$ cat config.mk
export PLATFORM = asap7
export DESIGN_NAME = countdown_timer
export DESIGN_NICKNAME = d
export VERILOG_FILES = /design/src/rtl/countdown_timer_pkg.sv /design/src/rtl/countdown_timer_bcd_digit_down.sv /design/src/rtl/countdown_timer.sv
export SDC_FILE = /design/constraint.sdc
export NUM_CORES = 1
export LEC_CHECK = 0
export BUFFER_PORTS_ARGS = -buffer_cell BUFx4_ASAP7_75t_R
export CAP_MARGIN = 20
export CORE_MARGIN = 1.2
export CORE_UTILIZATION = 30
export CORNER = BC
export CTS_BUF_LIST = BUFx2_ASAP7_75t_R
export DETAILED_ROUTE_END_ITERATION = 7
export HOLD_SLACK_MARGIN = 6.0
export PLACE_DENSITY = 0.49
export SYNTH_ARGS = -nofsm -noshare
export SYNTH_HDL_FRONTEND = slang
export SYNTH_SLANG_ARGS = --single-unit
$ cat constraint.sdc
# times in ps, capacitances in fF
create_clock -name clk -period 365 [get_ports clk]
set_clock_uncertainty 10 [all_clocks]
set_input_delay 54.75 -clock clk [delete_from_list [all_inputs] [get_ports clk]]
set_output_delay 54.75 -clock clk [all_outputs]
set_load 0.5 [all_outputs]
$ cat src/rtl/countdown_timer_pkg.sv
// Shared oven-stage definitions: timer state encoding, BCD digit limits and
// the default tick divider.
package countdown_timer_pkg;

  typedef enum logic [1:0] {
    ST_IDLE    = 2'd0,
    ST_ARMED   = 2'd1,
    ST_RUNNING = 2'd2,
    ST_DONE    = 2'd3
  } timer_state_t;

  localparam logic [3:0] BCD_MAX_ONES     = 4'd9;
  localparam logic [3:0] BCD_MAX_TENS     = 4'd5;
  localparam int         DEFAULT_TICK_DIV = 0;
  localparam int         NUM_DIGITS       = 4;

  function automatic logic is_bcd(input logic [3:0] d);
    return d <= BCD_MAX_ONES;
  endfunction

endpackage

$ cat src/rtl/countdown_timer_bcd_digit_down.sv
// One BCD digit of a chained down-counter: decrements on borrow_in and
// wraps 0 -> max, passing the borrow to the next more-significant digit.
module bcd_digit_down (
  input  logic [3:0] value,
  input  logic [3:0] max,
  input  logic       borrow_in,
  output logic [3:0] next_value,
  output logic       borrow_out
);

  always_comb begin
    next_value = value;
    borrow_out = 1'b0;
    if (borrow_in) begin
      if (value == 4'd0) begin
        next_value = max;
        borrow_out = 1'b1;
      end else begin
        next_value = value - 4'd1;
      end
    end
  end

endmodule

$ cat src/rtl/countdown_timer.sv
// Microwave mm:ss countdown timer with keypad shift-in entry, pause on
// enable low, and a one-cycle completion strobe.
module countdown_timer
  import countdown_timer_pkg::*;
#(
  parameter int TICK_DIV = DEFAULT_TICK_DIV
) (
  input  logic       clk,
  input  logic       rst,
  input  logic       tick,
  input  logic       enable,
  input  logic       clearn,
  input  logic       digit_valid,
  input  logic [3:0] digit,
  output logic [3:0] min_tens,
  output logic [3:0] min_ones,
  output logic [3:0] sec_tens,
  output logic [3:0] sec_ones,
  output logic       timer_done,
  output logic       done_pulse
);

  // Index 0 = sec_ones ... index 3 = min_tens.
  logic [NUM_DIGITS-1:0][3:0] digits, digits_nx, dec;
  logic [NUM_DIGITS:0]        borrow;
  timer_state_t               state, state_nx;
  logic                       done_nx;
  logic                       tick_eff;
  logic                       time_zero;
  logic                       do_count;
  logic                       do_entry;

  generate
    if (TICK_DIV > 0) begin : g_int_tick
      localparam int            PW   = (TICK_DIV > 1) ? $clog2(TICK_DIV) : 1;
      localparam logic [PW-1:0] LAST = PW'(TICK_DIV - 1);
      logic [PW-1:0] pre;

      always_ff @(posedge clk) begin
        if (rst || !clearn)  pre <= '0;
        else if (enable)     pre <= (pre == LAST) ? '0 : pre + PW'(1);
      end

      assign tick_eff = enable && (pre == LAST);
    end else begin : g_ext_tick
      assign tick_eff = tick;
    end
  endgenerate

  // Borrow ripples out of the top digit only when every digit is zero.
  assign borrow[0] = 1'b1;

  generate
    for (genvar i = 0; i < NUM_DIGITS; i++) begin : g_digit
      localparam logic [3:0] MAXV = (i % 2 == 1) ? BCD_MAX_TENS : BCD_MAX_ONES;
      bcd_digit_down u_digit (
        .value      (digits[i]),
        .max        (MAXV),
        .borrow_in  (borrow[i]),
        .next_value (dec[i]),
        .borrow_out (borrow[i+1])
      );
    end
  endgenerate

  assign time_zero = (digits == '0);
  assign do_count  = tick_eff && enable && !borrow[NUM_DIGITS];
  assign do_entry  = !enable && digit_valid && is_bcd(digit) && (state != ST_RUNNING);

  always_comb begin
    digits_nx = digits;
    state_nx  = state;
    done_nx   = 1'b0;
    if (!clearn) begin
      digits_nx = '0;
      state_nx  = ST_IDLE;
    end else if (do_count) begin
      digits_nx = dec;
      if (dec == '0) begin
        done_nx  = 1'b1;
        state_nx = ST_DONE;
      end else begin
        state_nx = ST_RUNNING;
      end
    end else if (do_entry) begin
      digits_nx = {digits[NUM_DIGITS-2:0], digit};
      state_nx  = ({digits[NUM_DIGITS-2:0], digit} != '0) ? ST_ARMED : ST_IDLE;
    end else if (enable && !time_zero) begin
      state_nx = ST_RUNNING;
    end else if (!enable && state == ST_RUNNING) begin
      state_nx = ST_ARMED;
    end
  end

  always_ff @(posedge clk) begin
    if (rst) begin
      digits     <= '0;
      state      <= ST_IDLE;
      done_pulse <= 1'b0;
    end else begin
      digits     <= digits_nx;
      state      <= state_nx;
      done_pulse <= done_nx;
    end
  end

  assign sec_ones   = digits[0];
  assign sec_tens   = digits[1];
  assign min_ones   = digits[2];
  assign min_tens   = digits[3];
  assign timer_done = time_zero;

endmodule

==> results of run 1 <==
[registers in the layout, indices dropped and copies added, names as in the netlist]
name / flops
min_tens: 4
sec_ones: 4
sec_tens: 4
min_ones: 4
state: 2
done_pulse: 1
[power by group through the flow]
stage | combinational [mW] | clock [mW] | sequential, mW
6_report | 0.0765 | 0.0402 | 0.0868
5_1_grt | 0.0804 | 0.0429 | 0.0872
4_1_cts | 0.0767 | 0.0402 | 0.0868
2_1_floorplan | 0.0710 | 0 | 0.0874
3_5_place_dp | 0.0764 | 0 | 0.0900
3_3_place_gp | 0.0764 | 0 | 0.0900
[worst max-delay path, stage by stage, from the launching register on]
cell and delay [ps]:
DFFHQNx1 63, AND4x2 51, AND4x1 51, BUFx4 29
[stage by stage]
stage	hold slack [ps]	setup slack (ps)	total power, mW	cell area, sq um
after floorplan	38.6	142	0.158	21.4
after global placement	43.9	95.8	0.166	24.3
after detailed placement	44.1	91.4	0.166	24.3
after CTS	28.2	68.8	0.204	24.6
after global routing	27.4	57.9	0.211	24.6
final	28.7	67.3	0.204	24.6
[cell families after synthesis]
| kind of cell | after synthesis | synth area share (%) |
|---|---|---|
| flops | 19 | 25.8 |
| xor+xnor | 3 | 2.31 |
| simple gates | 57 | 27.6 |
| buf+inv | 39 | 13.1 |
| compound gates | 56 | 31.1 |
[placed cells by master, fill, tap and decap left out]
cell type / n
AND5x1: 5
NAND3x1: 1
OAI21x1: 3
AND4x2: 3
INVx2: 1
NAND2x1: 9
AND4x1: 10
INVx1: 26
AND3x1: 7
AO211x2: 1
XNOR2x2: 2
BUFx4: 27
AOI211x1: 2
DFFHQNx1: 19
XNOR2x1: 1
OR2x2: 5
OA211x2: 5
AOI22x1: 3
NOR2x2: 1
OA21x2: 9
OA31x2: 1
AOI21x1: 13
NOR2x1: 2
AO32x1: 6
OAI22x1: 3
AND5x2: 2
OR4x1: 1
OR3x1: 6
AND2x2: 5
AO221x1: 1
AO21x1: 9
BUFx2: 3
[area by class of cell]
type | instances | area [sq um]
clock buffer | 3 | 0.219
clock inverter | 1 | 0.0583
fill | 363 | 43.2
inverter | 26 | 1.14
multi-input combinational | 116 | 13.1
sequential | 19 | 5.54
tap | 60 | 1.75
timing repair buffer | 27 | 2.76
[routing by layer]
metal  up-vias  global-route usage, %  share of wire (%)
M1         664                      -                  -
M2         996                   12.8                 41
M3         110                   10.4                 48
M4          11                   2.06                9.5
M5           0                   1.27                2.1
M6           0                      0                  0
M7           -                      0                  0
[cell usage after synthesis]
master	n	area share (%)
INVx1	26	5.3
DFFHQNx1	19	26
AOI21x1	13	7.1
AND4x1	10	4.8
BUFx6f	10	6.8
AO21x1	9	3.7
NAND2x1	9	3.7
OA21x2	9	4.3
AND3x1	7	2.9
AO32x1	6	3.3
OR3x1	6	2.4
AND2x2	5	2.0
AND5x1	5	2.7
OA211x2	5	2.7
OR2x2	5	2.0
AND4x2	3	1.6
AOI22x1	3	2.0
BUFx2	3	1.0
OAI21x1	3	1.6
OAI22x1	3	2.0
AND5x2	2	2.7
AOI211x1	2	1.6
NOR2x1	2	0.82
XNOR2x2	2	1.5
AO211x2	1	1.1
AO221x1	1	0.68
NAND3x1	1	0.75
NOR2x2	1	0.68
OA31x2	1	1.0
OR4x1	1	0.48
XNOR2x1	1	0.82
[how the worst min path moves through the flow]
stage / endpoint / slack, ps / startpoint
2_1_floorplan: sec_tens[0] / 39 / sec_tens[0]
3_3_place_gp: sec_tens[0] / 44 / sec_tens[0]
3_5_place_dp: sec_tens[0] / 44 / sec_tens[0]
4_1_cts: sec_ones[1] / 28 / digit[1]
5_1_grt: sec_ones[1] / 27 / digit[1]
6_report: sec_ones[2] / 29 / digit[2]
==> impl_metrics.json, run 1 <==
{
  "row_count": 30,
  "cts_tree": "built",
  "critPathArrivalTime_ps": 233,
  "route.m3.wl_um": 251,
  "rsz0062_at_grt": "no",
  "n_antenna_cell": 0,
  "clkLatencyLatePin_ps": 36,
  "seq_area_frac_synth_pct": 25.8,
  "relSlewSlack_pct": 69.9,
  "finish.utilization_pct": 36.2,
  "syn_nets": 184,
  "rr_worst_depth": 5,
  "worst_pin_slew_ps": 96.2,
  "timing.rr.start": "sec_ones[0]",
  "syn_area_per_cell_sq_um": 0.123,
  "dp.cells": 248,
  "cts_root_buf": "BUFx2",
  "die_y_um": 10.9,
  "die_w_um": 10.9,
  "num_io_pins": 28,
  "final.setup.tns_ps": 0,
  "crit_start": "sec_ones[0]",
  "vias": 1781,
  "coreArea_sq_um": 67.8,
  "area_delta_synth_final_pct": 14.5,
  "grt_pass1_vias": 1625,
  "timing.final.crit_period_ps": 298,
  "ir_drop_v": 0.00145,
  "max_freq_ghz": 3.36,
  "clockBufferDepth": 2,
  "finalNonFillerCells": 252,
  "ctsHtreeMaxLevel": 1,
  "crit_fanout": 12,
  "clock_sinks": 19,
  "status": "finished clean",
  "cts-resized-gates": 0,
  "p_clk_share_pct": 19.7,
  "path_class": "register to output pin",
  "grtUsageTotal_pct": 5.49,
  "drc": 0,
  "hold_class": "input port to register",
  "finalMaxSlewViolations": 0,
  "p_comb_share_pct": 37.6,
  "cts_hold_buf": 0,
  "cp-end-kind": "output pin",
  "synth.distinct_cells": 31,
  "postCtsSetupBuffers": 0,
  "holdPathStages": 3,
  "synth_area_sq_um": 21.4,
  "final_antenna_net_count": 0,
  "p_int_mw": 0.130,
  "wl_per_cell_um": 2.10,
  "portBuffers": 27,
  "drive_gt1_share_pct": 33.9,
  "r2r_end": "min_ones[1]",
  "synth_seq_cells": 19,
  "route.m4.wl_um": 50,
  "wl_m2_um": 215,
  "syn_inst": 174,
  "cap_violations": 0,
  "power_density_nw_per_um2": 8290,
  "setup_viol": 0,
  "regToRegSetupSlack_ps": 82,
  "clk_pin_slew_ps": 28,
  "worstPathRequired_ps": 300,
  "firstDrtPassIters": 3,
  "numCtsBuffers": 3,
  "swShare_pct": 36.2,
  "vias_per_cell": 7.07,
  "initial_core_util_pct": 31.6,
  "yosysWarnings": 1,
  "drtIter0Drc": 50,
  "post-dp-hpwl_um": 402,
  "gp_congestion": 0.534,
  "critPathLaunchType": "register",
  "seqPwrFrac_pct": 42.7,
  "fin_crit_sh_pct": 81.6,
  "finalHoldViolCount": 0,
  "die_area_sq_um": 118,
  "switchingPower_mw": 0.0737,
  "crit_path_end": "timer_done",
  "grt_max_degree": 14,
  "finalWirelength_um": 528,
  "grt_pass1_wl_um": 845,
  "nets": 203,
  "overflow": 0,
  "p_leak_nw": 15.7
}
Note: power is estimated with default switching activity, not from simulation.
==> inputs of run 2 (changes only) <==
Clock period 365 ps to 300 ps, I/O delays scaled along.
==> impl_metrics.json, run 2 (synthesis results as in run 1) <==
{
  "portBuffers": 27,
  "crit_fanout": 12,
  "grt_pass1_wl_um": 836,
  "num_io_pins": 28,
  "clock_sinks": 19,
  "wl_per_cell_um": 2.03,
  "layout_common_cells": "BUFx4 (27), INVx1 (26), DFFHQNx1 (19)",
  "overflow": 0,
  "finalMaxSlewViolations": 0,
  "n_antenna_cell": 0,
  "cts-resized-gates": 0,
  "coreArea_sq_um": 67.8,
  "critPathLaunchType": "register",
  "clkLatencyLatePin_ps": 36,
  "numCtsBuffers": 3,
  "finalHoldViolCount": 0,
  "cts_hold_buf": 0,
  "cts_root_buf": "BUFx2",
  "vias": 1749,
  "finalWirelength_um": 524,
  "path_class": "register to output pin",
  "ir_drop_v": 0.00198,
  "final_antenna_net_count": 0,
  "p_leak_nw": 16.6,
  "drtIter0Drc": 54,
  "crit_chain": "AND4x2 > AND4x1 > BUFx4",
  "cp-end-kind": "output pin",
  "wl_m2_um": 219,
  "power_density_nw_per_um2": 10000,
  "firstDrtPassIters": 4,
  "ctsHtreeMaxLevel": 1,
  "status": "finished clean",
  "grtUsageTotal_pct": 5.40,
  "row_count": 30,
  "setup_viol": 0,
  "grt_pass1_vias": 1621,
  "initial_core_util_pct": 31.6,
  "die_y_um": 10.9,
  "nets": 209,
  "relSlewSlack_pct": 70.3,
  "worst_pin_slew_ps": 95.1,
  "hold_class": "input port to register",
  "max_freq_ghz": 3.66,
  "clockBufferDepth": 2,
  "cap_violations": 0,
  "drc": 0,
  "grt_max_degree": 14,
  "max_stage_delay_ps": 55,
  "worstPathRequired_ps": 245,
  "route.m4.wl_um": 51,
  "layout_commonest_cell": "BUFx4",
  "drive_gt1_share_pct": 35.9,
  "rsz0062_at_grt": "no",
  "route.m3.wl_um": 240,
  "gp_congestion": 0.543,
  "clk_pin_slew_ps": 26,
  "cts_tree": "built",
  "die_w_um": 10.9,
  "final.setup.tns_ps": 0,
  "cp_num_buf_inv": 1,
  "die_area_sq_um": 118,
  "critPathTopFamily": "simple AND/OR/NAND/NOR gates",
  "fin_ws_ps": 27.1,
  "regToRegSetupSlack_ps": 34,
  "fin_crit_sh_pct": 91.0,
  "cp_slowest_cell": "DFFHQNx1",
  "vias_per_cell": 6.78,
  "pre_cts_ws_ps": 40.4,
  "timing.final.crit_period_ps": 273,
  "critPathArrivalTime_ps": 218,
  "area_delta_synth_final_pct": 17.0,
  "post-dp-hpwl_um": 399,
  "postCtsSetupBuffers": 0
}
[run 2: final cells by class]
| class | count | area, sq um |
|---|---|---|
| Clock buffer | 4 | 0.292 |
| Sequential cell | 19 | 5.54 |
| Multi-Input combinational cell | 116 | 13.1 |
| Tap cell | 60 | 1.75 |
| Timing Repair Buffer | 33 | 3.28 |
| Fill cell | 350 | 42.7 |
| Inverter | 26 | 1.14 |
[run 2: where the power goes]
part | switching (mW) | total [mW] | internal [mW] | leakage [nW]
Clock | 0.0333 | 0.0512 | 0.0179 | 0.174
Combinational | 0.0521 | 0.0964 | 0.0444 | 13.3
Sequential | 0.00394 | 0.104 | 0.0997 | 3.13
Total | 0.0893 | 0.251 | 0.162 | 16.6
[run 2: worst min-delay path, delay by kind of cell]
family / cells / cell delay [ps]
buffers and inverters: 1 / 17
AOI/OAI and AO/OA: 2 / 16
[run 2: worst paths after layout]
| check | from | endpoint | cells after the start |
|---|---|---|---|
| max | sec_ones[3] | timer_done | 3 |
| max reg2reg | sec_ones[3] | min_ones[1] | 5 |
| min reg2reg | sec_tens[0] | sec_tens[0] | 1 |
| min | digit[1] | sec_ones[1] | 3 |
[run 2: per-stage QoR]
| step | instance area, sq um | instances | util, % | total power, mW | hold WS [ps] |
|---|---|---|---|---|---|
| 2_1_floorplan | 21.4 | 174 | - | 0.193 | 38.2 |
| 3_3_place_gp | 24.8 | 254 | 36.6 | 0.204 | 44.7 |
| 6_report | 25.1 | 258 | 37.0 | 0.251 | 19.6 |
| 4_1_cts | 25.1 | 258 | 37.0 | 0.252 | 19.1 |
| 5_1_grt | 25.1 | 258 | 37.0 | 0.259 | 18.5 |
| 3_5_place_dp | 24.8 | 254 | 36.6 | 0.204 | 43.7 |
[run 2: layer usage]
metal	vias up	GRT usage, %	part of all wire (%)
M1	677	-	-
M2	925	12.5	42
M3	131	10.2	46
M4	16	2.06	9.7
M5	0	1.44	2.5
M6	0	0	0
M7	-	0	0
==> inputs of run 3 (changes only) <==
Settings changed: CORE_UTILIZATION 30 to 58, PLACE_DENSITY 0.49 to 0.82.
==> impl_metrics.json, run 3 (synthesis results as in run 1) <==
{
  "status": "finished clean",
  "cts_tree": "built",
  "drc": 0,
  "die_w_um": 8.48,
  "max_freq_ghz": 3.74,
  "final_antenna_net_count": 0,
  "worstPathRequired_ps": 245,
  "crit_start": "sec_tens[0]",
  "clock_sinks": 19,
  "fin_crit_sh_pct": 89.2,
  "vias": 1811,
  "n_antenna_cell": 0,
  "wl_per_cell_um": 1.99,
  "fin_ws_ps": 32.5,
  "regToRegSetupSlack_ps": 38,
  "critPathArrivalTime_ps": 213,
  "dp.cells": 236,
  "grt_max_degree": 14,
  "hold_class": "input port to register",
  "grtUsageTotal_pct": 8.37,
  "crit_path_end": "timer_done",
  "die_y_um": 8.48,
  "drtIter0Drc": 23,
  "final.setup.tns_ps": 0,
  "cp-end-kind": "output pin",
  "wl_m2_um": 171,
  "num-fill-cells": 191,
  "finalMaxSlewViolations": 0,
  "route.m4.wl_um": 59,
  "num_io_pins": 28,
  "gp_congestion": 0.512,
  "portBuffers": 27,
  "finalWirelength_um": 477,
  "layout_common_cells": "BUFx4 (27), INVx1 (26), DFFHQNx1 (19)",
  "clockBufferDepth": 2,
  "power_density_nw_per_um2": 10200,
  "clk_pin_slew_ps": 25,
  "initial_core_util_pct": 63.1,
  "coreArea_sq_um": 34.0,
  "vias_per_cell": 7.55,
  "rsz0062_at_grt": "no",
  "timing.final.crit_period_ps": 268,
  "die_area_sq_um": 71.9,
  "pre_cts_ws_ps": 46.0,
  "worst_pin_slew_ps": 96.0,
  "setup_viol": 0,
  "finalInstanceArea_sq_um": 24.6,
  "cap_violations": 0,
  "row_count": 21,
  "cts_hold_buf": 0,
  "placed_area_sq_um": 24.3,
  "cts_root_buf": "BUFx2",
  "ctsHtreeMaxLevel": 1,
  "nets": 209,
  "crit_fanout": 9,
  "ir_drop_v": 0.00296,
  "grt_pass1_vias": 1639,
  "r2r_end": "sec_tens[1]",
  "grt_pass1_wl_um": 762,
  "numCtsBuffers": 3,
  "area_delta_synth_final_pct": 14.5,
  "path_class": "register to output pin",
  "layout_commonest_cell": "BUFx4",
  "clkLatencyLatePin_ps": 34,
  "drive_gt1_share_pct": 35.9,
  "rr_worst_depth": 5,
  "postCtsSetupBuffers": 0,
  "route.m3.wl_um": 230,
  "relSlewSlack_pct": 70.0,
  "cts-resized-gates": 0,
  "critPathLaunchType": "register",
  "timing.rr.start": "sec_tens[0]",
  "post-dp-hpwl_um": 360,
  "overflow": 0,
  "finalHoldViolCount": 0,
  "finalNonFillerCells": 240,
  "p_leak_nw": 16.5,
  "firstDrtPassIters": 4,
  "whs_ps": 20.7
}
==> run 3: per-stage QoR <==
step | total power, mW | util (%)
after global routing | 0.256 | 72.3
after CTS | 0.248 | 72.3
after floorplan | 0.193 | -
after global placement | 0.202 | 71.4
final | 0.249 | 72.3
after detailed placement | 0.203 | 71.4
==> run 3: worst max-delay path, cell delays in order, from the launching register on <==
cell,delay (ps)
DFFHQNx1,57
AND4x2,42
AND4x1,48
BUFx4,29
==> run 3: final cells by class <==
type | count | area [sq um] | share of cell area [%]
clock buffers | 4 | 0.292 | 1.19
flip-flops and latches | 19 | 5.54 | 22.6
inverters | 26 | 1.14 | 4.63
multi-input cells | 116 | 13.1 | 53.3
repair buffers | 33 | 3.28 | 13.4
well taps | 42 | 1.22 | 4.99
==> run 3: metal layers <==
metal	global-route usage, %	up-vias	part of all wire, %
M2	19.0	967	36
M5	2.47	0	3.4
M6	0	0	0
M3	16.7	150	48
M4	2.54	17	12
M7	0	-	0
M1	-	677	-
==> run 3: how the worst min path moves through the flow <==
stage | start | end | slack [ps] | depth (start not counted)
global route | digit[1] | sec_ones[1] | 21 | 3
global placement | sec_tens[0] | sec_tens[0] | 41 | 1
CTS | digit[1] | sec_ones[1] | 21 | 3
finish | digit[1] | sec_ones[1] | 21 | 3
floorplan | digit[2] | sec_ones[2] | 38 | 2
detailed placement | sec_tens[0] | sec_tens[0] | 44 | 1
==> run 3: power breakdown <==
group	switching, mW	leakage, nW	total [mW]	internal (mW)
combinational	0.0515	13.2	0.0966	0.0450
sequential	0.00419	3.13	0.104	0.0996
clock	0.0312	0.174	0.0491	0.0179
total	0.0869	16.5	0.249	0.163
